==> src/rtl/register_file_write_arbiter.sv <==
// ---------------------------------------------------------------------------
// register_file_write_arbiter
//
// Shares the register file's single write port between two writeback
// requesters: port A (ALU result) and port B (memory load). Both requesters
// are arbitrated round-robin in the same cycle. The winner's address and
// data are registered, and drive the register file one cycle later.
//
// A 16-entry pending-write scoreboard lets decode stall on RAW hazards.
// Decode sets a bit when it issues a producer. The bit clears on the edge
// that ends the matching write_enable cycle.
//
// Ports:
//   clk, reset_asynchronous      clock; asynchronous active-high reset
//   a_valid/a_ready/a_address/a_data   requester A (ALU) handshake
//   b_valid/b_ready/b_address/b_data   requester B (load) handshake
//   hold                         blocks all grants
//   reserve_valid/reserve_address      marks a register as pending
//   query_address0/1, busy0/1    decode hazard lookup
//   write_enable/write_address/write_data   register file write port
//   last_grant                   0 = A won most recently, 1 = B
//
// Optional feature (macro REGISTER_FILE_WRITE_BYPASS_EN):
//   Adds bypass_hit0/1 and bypass_data. A query that matches the write
//   currently on the port reports a bypass hit instead of busy, so decode
//   forwards the value rather than stalling.
// ---------------------------------------------------------------------------
module register_file_write_arbiter #(
    parameter int W    = 32,
    parameter int NREG = 16
) (
    input  logic         clk,
    input  logic         reset_asynchronous,
    input  logic         a_valid,
    output logic         a_ready,
    input  logic [3:0]   a_address,
    input  logic [W-1:0] a_data,
    input  logic         b_valid,
    output logic         b_ready,
    input  logic [3:0]   b_address,
    input  logic [W-1:0] b_data,
    input  logic         hold,
    input  logic         reserve_valid,
    input  logic [3:0]   reserve_address,
    input  logic [3:0]   query_address0,
    input  logic [3:0]   query_address1,
    output logic         busy0,
    output logic         busy1,
`ifdef REGISTER_FILE_WRITE_BYPASS_EN
    output logic         bypass_hit0,
    output logic         bypass_hit1,
    output logic [W-1:0] bypass_data,
`endif
    output logic         write_enable,
    output logic [3:0]   write_address,
    output logic [W-1:0] write_data,
    output logic         last_grant
);

    logic            grant_a;
    logic            grant_b;

    logic            write_enable_q,  write_enable_d;
    logic [3:0]      write_address_q, write_address_d;
    logic [W-1:0]    write_data_q,    write_data_d;
    logic            last_grant_q,    last_grant_d;
    logic [NREG-1:0] scoreboard_q,    scoreboard_d;

    // Round-robin arbitration. When both requesters are valid, the port that
    // did not win last time is granted. Grants are suppressed while reset is
    // asserted, so no requester sees a handshake that the flops would drop.
    always_comb begin
        grant_a = 1'b0;
        grant_b = 1'b0;
        if (!reset_asynchronous && !hold) begin
            if (a_valid && b_valid) begin
                grant_a = last_grant_q;
                grant_b = !last_grant_q;
            end else begin
                grant_a = a_valid;
                grant_b = b_valid;
            end
        end
    end

    assign a_ready = grant_a;
    assign b_ready = grant_b;

    // Write stage: capture the winner. Address and data hold when idle.
    always_comb begin
        write_enable_d  = grant_a | grant_b;
        write_address_d = write_address_q;
        write_data_d    = write_data_q;
        last_grant_d    = last_grant_q;
        if (grant_a) begin
            write_address_d = a_address;
            write_data_d    = a_data;
            last_grant_d    = 1'b0;
        end else if (grant_b) begin
            write_address_d = b_address;
            write_data_d    = b_data;
            last_grant_d    = 1'b1;
        end
    end

    // Scoreboard update. The set is applied after the clear, so a new
    // reservation of the register being written survives the same edge.
    always_comb begin
        scoreboard_d = scoreboard_q;
        if (write_enable_q) begin
            scoreboard_d[write_address_q] = 1'b0;
        end
        if (reserve_valid) begin
            scoreboard_d[reserve_address] = 1'b1;
        end
    end

    always_ff @(posedge clk or posedge reset_asynchronous) begin
        if (reset_asynchronous) begin
            write_enable_q  <= 1'b0;
            write_address_q <= 4'd0;
            write_data_q    <= '0;
            last_grant_q    <= 1'b1;
            scoreboard_q    <= '0;
        end else begin
            write_enable_q  <= write_enable_d;
            write_address_q <= write_address_d;
            write_data_q    <= write_data_d;
            last_grant_q    <= last_grant_d;
            scoreboard_q    <= scoreboard_d;
        end
    end

    assign write_enable  = write_enable_q;
    assign write_address = write_address_q;
    assign write_data    = write_data_q;
    assign last_grant    = last_grant_q;

`ifdef REGISTER_FILE_WRITE_BYPASS_EN
    // A query that hits the write currently on the port is served by
    // forwarding, so it is not reported as busy.
    assign bypass_hit0 = write_enable_q && (write_address_q == query_address0);
    assign bypass_hit1 = write_enable_q && (write_address_q == query_address1);
    assign bypass_data = write_data_q;
    assign busy0       = scoreboard_q[query_address0] && !bypass_hit0;
    assign busy1       = scoreboard_q[query_address1] && !bypass_hit1;
`else
    assign busy0       = scoreboard_q[query_address0];
    assign busy1       = scoreboard_q[query_address1];
`endif

endmodule

==> config.mk <==
export PLATFORM = ihp-sg13g2
export DESIGN_NAME = register_file_write_arbiter
export DESIGN_NICKNAME = d
export VERILOG_FILES = /design/src/rtl/register_file_write_arbiter.sv
export SDC_FILE = /design/constraint.sdc
export NUM_CORES = 1
export LEC_CHECK = 0
export BUFFER_PORTS_ARGS = -buffer_cell sg13g2_buf_2
export CAP_MARGIN = 5
export CORE_ASPECT_RATIO = 1.1
export CORE_MARGIN = 20
export CORE_UTILIZATION = 45
export CTS_BUF_LIST = sg13g2_buf_8
export DETAILED_ROUTE_END_ITERATION = 12
export PLACE_DENSITY = 0.76
export SLEW_MARGIN = 20
export SYNTH_ARGS = -nofsm -noshare
export SYNTH_HDL_FRONTEND = slang
export SYNTH_SLANG_ARGS = --single-unit
export TNS_END_PERCENT = 1
==> constraint.sdc <==
create_clock -name clk -period 1.5 [get_ports clk]
set_input_delay 0.225 -clock clk [delete_from_list [all_inputs] [get_ports clk]]
set_output_delay 0.225 -clock clk [all_outputs]
set_load 0.02 [all_outputs]
==> run_results.csv, run 1 <==
group,metric,value,unit
floorplanning,num_io_pins,132,
timing,drv_fanout,0,
clocking,cts_tree,"done",
route,routed_wirelength,11.3,mm
route,drt-pass1-iter-count,4,
critical_path,path_cells,"buf_2, mux4_1, mux4_1, buf_2",
pwr,switching_share,22.5,%
clocking,numCtsBuffers,9,
min_path,hp-class,"input port to flip-flop",
timing,grt_setup_unrepaired,"false",
final_layout,fin_nets,456,
final_layout,layout_commonest_cell,"buf_2",
pwr,seqPwrFrac,58.6,%
run_status,status,"complete, no violations",
grt,grtUsageTotal,7.27,%
floorplanning,taps,0,
grt,antenna_found_initial,0,
floorplanning,fp.coreArea,0.0106,mm^2
critical_path,rr_worst_depth,5,
grt,grt_pass1_wl,16.4,mm
clocking,postCtsSetupBuffers,0,
clocking,cts_hold_buf,0,
route,viasPerCell,5.67,
critical_path,cpPeakStageDelay,0.27,ns
synth,yosysTopAreaCellShare,53.0,%
route,wire_per_inst,30.8,um
final_layout,area_growth,30.1,%
clocking,clock_latency,0.17,ns
clocking,clockBufferDepth,2,
critical_path,startpoint_type,"input port",
timing,period_share,76.7,%
pwr,clockPowerShare,16.3,%
synth,synth_warnings,1,
critical_path,crit_arrival,0.93,ns
final_layout,drive_above_1_share,39.6,%
critical_path,path_class,"input port to output pin",
route,drtAntennaViolNets,0,
timing,tightest_slew,0.244,ns
timing,finalHoldViolCount,0,
synth,netlist_area,0.00500,mm^2
critical_path,regToRegSetupSlack,0.38,ns
floorplanning,initial_core_util,47.3,%
synth,syn_nets,302,
critical_path,crit_slowest_cell,"mux4_1",
synth,syn_inst,212,
pwr,internal-power,3.65,mW
route,vias,2077,
floorplanning,die_area,0.0211,mm^2
final_layout,final_cell_mix,"buf_2 (132), mux2_1 (72), dfrbpq_1 (54)",
final_layout,num_antenna_cells,0,
min_path,hold_depth,2,
timing,setup-tns-final,0,ns
pwr,leakage,304,nW
critical_path,worstPathRequired,1.27,ns
synth,yosysTopAreaCell,"dfrbpq_1",
pwr,power_density,725,mW/mm^2
timing,finalSetupViolations,0,
floorplanning,rows,28,
synth,yosys-top-cells-area,"dfrbpq_1 (53%), mux2_1 (26%), mux4_1 (7.6%)",
pwr,combPwrFrac,25.2,%
synth,ys_ff_latch,54,
placement,placement.io_buffers,131,
synth,ys_types,14,
synth,synthFlopType,"dfrbpq_1",
placement,post-place-ws,0.322,ns
grt,grt_remaining_overflow,0,
placement,gp_congestion,0.609,
critical_path,cp-end-kind,"output pin",
placement,hpwlAfterDp,9.69,mm
timing,fin_ws,0.349,ns
clocking,cts_resized,0,
clocking,cts.htree.levels,3,
grt,grt_pass1_vias,2270,
job,max_cap_viol_count,0,
synth,ys_seq_area_share,53.0,%
clocking,clock_tree.root_cell,"buf_8",
critical_path,crit_fanout,4,
floorplanning,die_w,140,um
timing,post-route-min-period,1.15,ns
clocking,cts.clk_slew.worst_paths,0.03,ns
timing,fmax,869,MHz
timing,finClkSkew,0.00240,ns
pwr,power.switching,1.06,mW
timing,drv_slew,0,
timing,relSlewSlack,90.3,%
pwr,peakVddDrop,7.60,mV
synth,syn_avg_cell_area,23.6,um^2
floorplanning,die_h,151,um
clocking,cts_sinks,54,
grt,grt_max_degree,9,
route,drc,0,
route,drt_first_iter_violations,101,
final_layout,final_util,61.5,%
synth_stat cells (3+ instances only):
cell type,count
inv_1,6
buf_4,3
buf_1,5
o21ai_1,33
mux4_1,10
buf_2,3
nand2_1,8
nand2b_1,7
dfrbpq_1,54
nand3_1,6
mux2_1,72
worst max-delay path, delay by kind of cell:
family | cells | cell delay [ns]
buffers and inverters | 2 | 0.22
multiplexers | 2 | 0.47
worst paths after layout:
kind | from | to
min in group asynchronous | reset_asynchronous | write_data[17]$_DFFE_PP0P_
hold / removal | reserve_address[0] | scoreboard_q[12]$_DFF_PP0_
max in group asynchronous | reset_asynchronous | scoreboard_q[1]$_DFF_PP0_
setup / recovery | query_address0[0] | busy0
setup reg to reg | last_grant$_DFFE_PP1P_ | write_data[18]$_DFFE_PP0P_
hold reg to reg | scoreboard_q[15]$_DFF_PP0_ | scoreboard_q[15]$_DFF_PP0_
power by group through the flow:
stage                     Sequential, mW  Combinational, mW  Clock (mW)
after floorplan                     2.87              0.620           0
after global placement              2.77               1.16           0
after detailed placement            2.79               1.19           0
after CTS                           2.77               1.19       0.782
after global routing                2.81               1.27       0.818
final                               2.76               1.19       0.766
logic make-up after synthesis:
family	share of synthesized area, %
AOI/OAI and AO/OA	5.99
buffers and inverters	2.80
DFF	53.0
muxes	33.8
and+or+nand+nor	4.47
area by class of cell:
class | count | area (um^2)
Clock buffer | 9 | 212
Inverter | 6 | 32.7
Clock inverter | 2 | 10.9
Sequential cell | 54 | 2650
Fill cell | 537 | 4070
Timing Repair Buffer | 154 | 1390
Multi-Input combinational cell | 141 | 2210
metrics by stage:
stage	instances	hold WS, ns	instance area, um^2	power, mW
finish	366	0.216	6500	4.71
global route	366	0.208	6500	4.90
CTS	366	0.206	6500	4.75
detailed placement	355	0.297	6280	3.98
global placement	355	0.290	6280	3.93
floorplan	212	0.279	5000	3.49
routing by layer:
layer | share of wire (%) | up-vias | track usage, % | wire length (um)
Metal1 | - | 1139 | - | -
Metal2 | 55 | 916 | 18.8 | 6190
Metal3 | 44 | 22 | 11.3 | 4990
Metal4 | 0.96 | 0 | 0 | 108
Metal5 | 0 | - | 0 | 0
sequential cells by signal, summed over array words and instances, names as in the netlist:
name / flops
scoreboard_q: 16
write_address: 4
write_data: 32
last_grant: 1
write_enable: 1
Power figures use the tool's default switching activity.
==> run 2, diff against run 1 <==
==> constraint.sdc (replaced) <==
create_clock -name clk -period 1.1 [get_ports clk]
set_input_delay 0.165 -clock clk [delete_from_list [all_inputs] [get_ports clk]]
set_output_delay 0.165 -clock clk [all_outputs]
set_load 0.02 [all_outputs]
==> run 2 against run 1 <==
Against the previous run: core utilization rose by 0.64 points; clock skew fell by 0.00055 ns; global-route usage rose by 0.18 points; clock-buffer cell count did not move; final area rose by 1.0%; first-iteration DRC count fell by 35%; critical path depth rose by 2; routed wire length rose by 2.6%; setup slack got worse by 0.30 ns; combinational power rose by 36%; critical path type is now flip-flop to output pin; highest routed layer unchanged.
==> run_results.csv, run 2 (same netlist as run 1, synthesis figures left out) <==
group,metric,value,unit
timing,period_share,95.7,%
grt,grt_pass1_wl,16.8,mm
timing,setup-tns-final,0,ns
pwr,clockPowerShare,16.4,%
floorplanning,taps,0,
timing,relSlewSlack,91.1,%
final_layout,layout_commonest_cell,"buf_2",
grt,grtUsageTotal,7.45,%
floorplanning,die_w,140,um
clocking,cts_tree,"done",
floorplanning,die_area,0.0211,mm^2
critical_path,cpMostUsedCell,"buf_8",
critical_path,path_cells,"nand2b_1, nand3_1, buf_8, buf_2, inv_2, buf_8",
final_layout,num_antenna_cells,0,
critical_path,crit_slowest_cell,"dfrbpq_1",
timing,tightest_slew,0.224,ns
route,wl_metal2,6.32,mm
pwr,combPwrFrac,25.1,%
critical_path,cpPeakStageDelay,0.20,ns
timing,post-route-min-period,1.05,ns
clocking,clock_latency,0.17,ns
pwr,power_density,983,mW/mm^2
grt,grt_remaining_overflow,0,
route,drtAntennaViolNets,0,
route,wire_per_inst,31.3,um
final_layout,area_growth,31.5,%
critical_path,startpoint_type,"flip-flop",
timing,finalSetupViolations,0,
pwr,seqPwrFrac,58.5,%
pwr,peakVddDrop,6.62,mV
grt,grt_max_degree,9,
timing,finClkSkew,0.00185,ns
route,drt-pass1-iter-count,4,
pwr,leakage,303,nW
timing,finalHoldViolCount,0,
critical_path,crit_fanout,8,
pwr,internal-power,4.99,mW
route,drc,0,
placement,gp_congestion,0.600,
clocking,clock_tree.root_cell,"buf_8",
clocking,cts.htree.levels,3,
route,wl_metal3,5.16,mm
placement,post-place-cells,356,
placement,hpwlAfterDp,9.77,mm
job,max_cap_viol_count,0,
final_layout,drive_above_1_share,42.7,%
grt,grt_pass1_vias,2339,
grt,antenna_found_initial,0,
clocking,cts.clk_slew.worst_paths,0.03,ns
route,vias,2110,
timing,drv_fanout,0,
critical_path,crit_arrival,0.89,ns
clocking,cts_sinks,54,
route,routed_wirelength,11.6,mm
floorplanning,die_h,151,um
min_path,hp-class,"input port to flip-flop",
run_status,status,"complete, no violations",
final_layout,fillCellCount,520,
route,drt_first_iter_violations,66,
final_layout,final_cell_mix,"buf_2 (141), mux2_1 (72), dfrbpq_1 (53)",
floorplanning,rows,28,
route,viasPerCell,5.70,
floorplanning,initial_core_util,47.3,%
final_layout,fin_nets,460,
critical_path,worstPathRequired,0.94,ns
floorplanning,fp.coreArea,0.0106,mm^2
pwr,power.switching,1.47,mW
clocking,clockBufferDepth,2,
final_layout,final-instance-count-excl-fill,370,
timing,drv_slew,0,
critical_path,cp-end-kind,"output pin",
clocking,numCtsBuffers,9,
floorplanning,num_io_pins,132,
critical_path,path_class,"flip-flop to output pin",
placement,placement.io_buffers,131,
timing,fmax,950,MHz
final_layout,largest_reg_flops,32,
route,wl_metal4,88,um
timing,grt_setup_unrepaired,"false",
pwr,switching_share,22.8,%
-- run 2: changes by cell type in the layout (fill, tap and decap cells not counted) --
cell | before | now
buf_8 | 10 | 11
inv_1 | 8 | 6
buf_1 | 19 | 13
dfrbpq_1 | 54 | 53
inv_2 | 0 | 2
dfrbpq_2 | 0 | 1
buf_2 | 132 | 141
-- run 2: power by group through the flow --
| stage | Clock (mW) | Sequential (mW) | Combinational [mW] |
|---|---|---|---|
| after global placement | 0 | 3.79 | 1.58 |
| after CTS | 1.08 | 3.78 | 1.63 |
| final | 1.06 | 3.78 | 1.62 |
| after floorplan | 0 | 3.90 | 0.845 |
| after global routing | 1.14 | 3.85 | 1.75 |
| after detailed placement | 0 | 3.80 | 1.63 |
-- run 2: worst paths after layout --
| path | start | to | slack, ns | depth (start not counted) |
|---|---|---|---|---|
| max reg2reg | last_grant$_DFFE_PP1P_ | write_data[4]$_DFFE_PP0P_ | 0.07 | 7 |
| min reg2reg | scoreboard_q[3]$_DFF_PP0_ | scoreboard_q[3]$_DFF_PP0_ | 0.31 | 2 |
| min in group asynchronous | reset_asynchronous | scoreboard_q[2]$_DFF_PP0_ | 0.26 | 2 |
| max | last_grant$_DFFE_PP1P_ | b_ready | 0.05 | 6 |
| max in group asynchronous | reset_asynchronous | write_data[2]$_DFFE_PP0P_ | 0.49 | 4 |
| min | reserve_address[0] | scoreboard_q[12]$_DFF_PP0_ | 0.16 | 2 |
-- run 2: final cells by class --
class,count,area [um^2],area share [%]
Sequential cell,54,2650,40.3
Multi-Input combinational cell,141,2210,33.7
Inverter,6,36.3,0.553
Timing Repair Buffer,158,1450,22.1
Clock buffer,9,212,3.23
Clock inverter,2,10.9,0.166
-- run 2: per-layer routing --
metal | part of all wire, % | GRT usage [%] | up-vias
Metal3 | 45 | 11.8 | 30
Metal5 | 0 | 0 | -
Metal1 | - | - | 1146
Metal2 | 55 | 19.0 | 934
Metal4 | 0.76 | 0 | 0
-- run 2: what timing repair did --
item,CTS,global route
hold endpoints to repair,0,0
resized for setup,1,4
pin swaps,0,1
setup buffers,0,3
hold buffers,0,0
endpoints found under the setup margin,1,2
-- run 2: per-stage QoR --
stage | utilization (%) | cell area (um^2) | hold WS (ns) | power (mW) | worst slack (ns)
4_1_cts | 61.7 | 6520 | 0.149 | 6.49 | 0.0231
3_3_place_gp | 59.5 | 6290 | 0.292 | 5.36 | 0.0860
6_report | 62.1 | 6570 | 0.156 | 6.46 | 0.0475
5_1_grt | 62.1 | 6570 | 0.170 | 6.74 | 0.00410
2_1_floorplan | - | 5000 | 0.246 | 4.75 | 0.106
3_5_place_dp | 59.5 | 6290 | 0.298 | 5.43 | 0.0454
-- run 2: critical path, delay by kind of cell, from the launching register on --
family | cells | cell delay [ns]
flops | 1 | 0.20
buf+inv | 4 | 0.35
simple gates | 2 | 0.18
==> run 3, diff against run 2 <==
--- a/config.mk
+++ b/config.mk
@@ -7,12 +7,11 @@
 export LEC_CHECK = 0
 export BUFFER_PORTS_ARGS = -buffer_cell sg13g2_buf_2
 export CAP_MARGIN = 5
-export CORE_ASPECT_RATIO = 1.1
 export CORE_MARGIN = 20
 export CORE_UTILIZATION = 45
 export CTS_BUF_LIST = sg13g2_buf_8
 export DETAILED_ROUTE_END_ITERATION = 12
-export PLACE_DENSITY = 0.76
+export PLACE_DENSITY_LB_ADDON = 0.2
 export SLEW_MARGIN = 20
 export SYNTH_ARGS = -nofsm -noshare
 export SYNTH_HDL_FRONTEND = slang
==> run 3 against run 2 <==
Against the previous run: power fell by 0.18%; sequential share of layout area decreased by 0.36 points; die area barely moved; register-to-register slack about the same; final area grew 0.91%; largest power group unchanged; clock power about the same; combinational power hardly changed.
==> run_results.csv, run 3 (same netlist as run 1, synthesis figures left out) <==
group,metric,value,unit
placement,placed_area,0.00638,mm^2
placement,gp_congestion,0.568,
placement,post-place-ws,0.0809,ns
timing,finalHoldViolCount,0,
placement,hpwlAfterDp,9.38,mm
clocking,cts.clk_slew.worst_paths,0.03,ns
floorplanning,die_w,145,um
critical_path,crit_arrival,0.87,ns
timing,post-route-min-period,1.04,ns
floorplanning,initial_core_util,46.6,%
floorplanning,taps,0,
floorplanning,num_io_pins,132,
grt,grt_max_degree,9,
pwr,internal-power,5.00,mW
timing,fmax,962,MHz
final_layout,area_growth,32.7,%
critical_path,path_class,"flip-flop to output pin",
timing,relSlewSlack,90.8,%
timing,period_share,94.5,%
clocking,clock_latency,0.17,ns
floorplanning,die_area,0.0211,mm^2
pwr,switching_share,22.5,%
timing,fin_ws,0.0607,ns
clocking,cts.htree.levels,3,
timing,drv_slew,0,
clocking,clockBufferDepth,2,
grt,grt_pass1_wl,16.8,mm
route,vias,2098,
final_layout,fin_nets,457,
pwr,peakVddDrop,22.4,mV
final_layout,layout_commonest_cell,"buf_2",
timing,drv_fanout,0,
grt,grtUsageTotal,7.22,%
pwr,power_density,973,mW/mm^2
grt,grt_pass1_vias,2254,
route,wire_per_inst,30.5,um
pwr,leakage,307,nW
final_layout,final_cell_mix,"buf_2 (132), mux2_1 (72), dfrbpq_1 (53)",
route,routed_wirelength,11.2,mm
pwr,combPwrFrac,25.0,%
final_layout,num_antenna_cells,0,
clocking,cts_hold_buf,0,
critical_path,crit_fanout,6,
critical_path,startpoint_type,"flip-flop",
critical_path,worstPathRequired,0.94,ns
pwr,clockPowerShare,16.4,%
clocking,numCtsBuffers,9,
floorplanning,fp.coreArea,0.0107,mm^2
route,drc,0,
clocking,cts_tree,"done",
pwr,seqPwrFrac,58.5,%
final_layout,fin_area,0.00663,mm^2
min_path,hp-class,"input port to flip-flop",
clocking,clock_tree.root_cell,"buf_8",
final_layout,largest_reg_flops,32,
grt,antenna_found_initial,0,
timing,finalSetupViolations,0,
route,drt-pass1-iter-count,4,
grt,grt_remaining_overflow,0,
run_status,status,"complete, no violations",
placement,placement.io_buffers,131,
timing,finClkSkew,0.00326,ns
floorplanning,die_h,145,um
final_layout,drive_above_1_share,43.1,%
floorplanning,rows,27,
route,drt_first_iter_violations,120,
timing,tightest_slew,0.230,ns
route,drtAntennaViolNets,0,
clocking,cts_sinks,54,
pwr,power.switching,1.45,mW
route,viasPerCell,5.72,
critical_path,cp-end-kind,"output pin",
job,max_cap_viol_count,0,
-- run 3: per-layer routing --
layer	share of wire (%)	vias to the layer above	global-route usage [%]	wire length, um
Metal3	43	34	10.9	4850
Metal2	54	922	18.9	6020
Metal4	2.9	0	0	329
Metal1	-	1142	-	-
Metal5	0	-	0	0
-- run 3: power groups by stage --
stage               sequential [mW]  clock [mW]  combinational (mW)
floorplan                      3.90           0               0.845
global placement               3.79           0                1.60
detailed placement             3.80           0                1.63
CTS                            3.78        1.10                1.63
global route                   3.84        1.17                1.75
finish                         3.77        1.06                1.61
-- run 3: repair_timing --
item                                    4_1_cts  5_1_grt
endpoints found under the setup margin        0        1
hold endpoints to repair                      0        0
resized for setup                             0        2
setup buffers                                 0        2
-- run 3: final timing paths --
kind / from / endpoint / slack [ns] / depth (start not counted)
max in group asynchronous: reset_asynchronous / write_data[8]$_DFFE_PP0P_ / 0.51 / 3
worst max register to register: last_grant$_DFFE_PP1P_ / write_address[2]$_DFFE_PP0P_ / 0.07 / 6
worst min register to register: scoreboard_q[9]$_DFF_PP0_ / scoreboard_q[9]$_DFF_PP0_ / 0.31 / 2
min in group asynchronous: reset_asynchronous / last_grant$_DFFE_PP1P_ / 0.29 / 2
worst min-delay path: reserve_address[0] / scoreboard_q[12]$_DFF_PP0_ / 0.17 / 2
worst max-delay path: last_grant$_DFFE_PP1P_ / b_ready / 0.06 / 5
-- run 3: final cells by class --
| cell class | instances | area [um^2] |
|---|---|---|
| Clock inverter | 2 | 10.9 |
| Fill cell | 544 | 4100 |
| Clock buffer | 9 | 212 |
| Sequential cell | 54 | 2650 |
| Timing Repair Buffer | 155 | 1510 |
| Multi-Input combinational cell | 141 | 2210 |
| Inverter | 6 | 34.5 |
-- run 3: per-stage QoR --
stage | total power [mW] | std cells | util [%] | hold slack [ns] | TNS [ns]
2_1_floorplan | 4.75 | 212 | - | 0.246 | 0
3_3_place_gp | 5.39 | 354 | 59.4 | 0.292 | 0
3_5_place_dp | 5.43 | 354 | 59.4 | 0.301 | 0
4_1_cts | 6.51 | 365 | 61.5 | 0.160 | 0
5_1_grt | 6.76 | 367 | 61.8 | 0.156 | -0.00752
6_report | 6.45 | 367 | 61.8 | 0.170 | 0
-- run 3: worst max-delay path, cell delays in order, from the launching register on --
cell      delay [ns]
dfrbpq_2        0.19
nand2b_1        0.07
nand3_1         0.15
buf_8           0.14
inv_1           0.05
buf_2           0.10
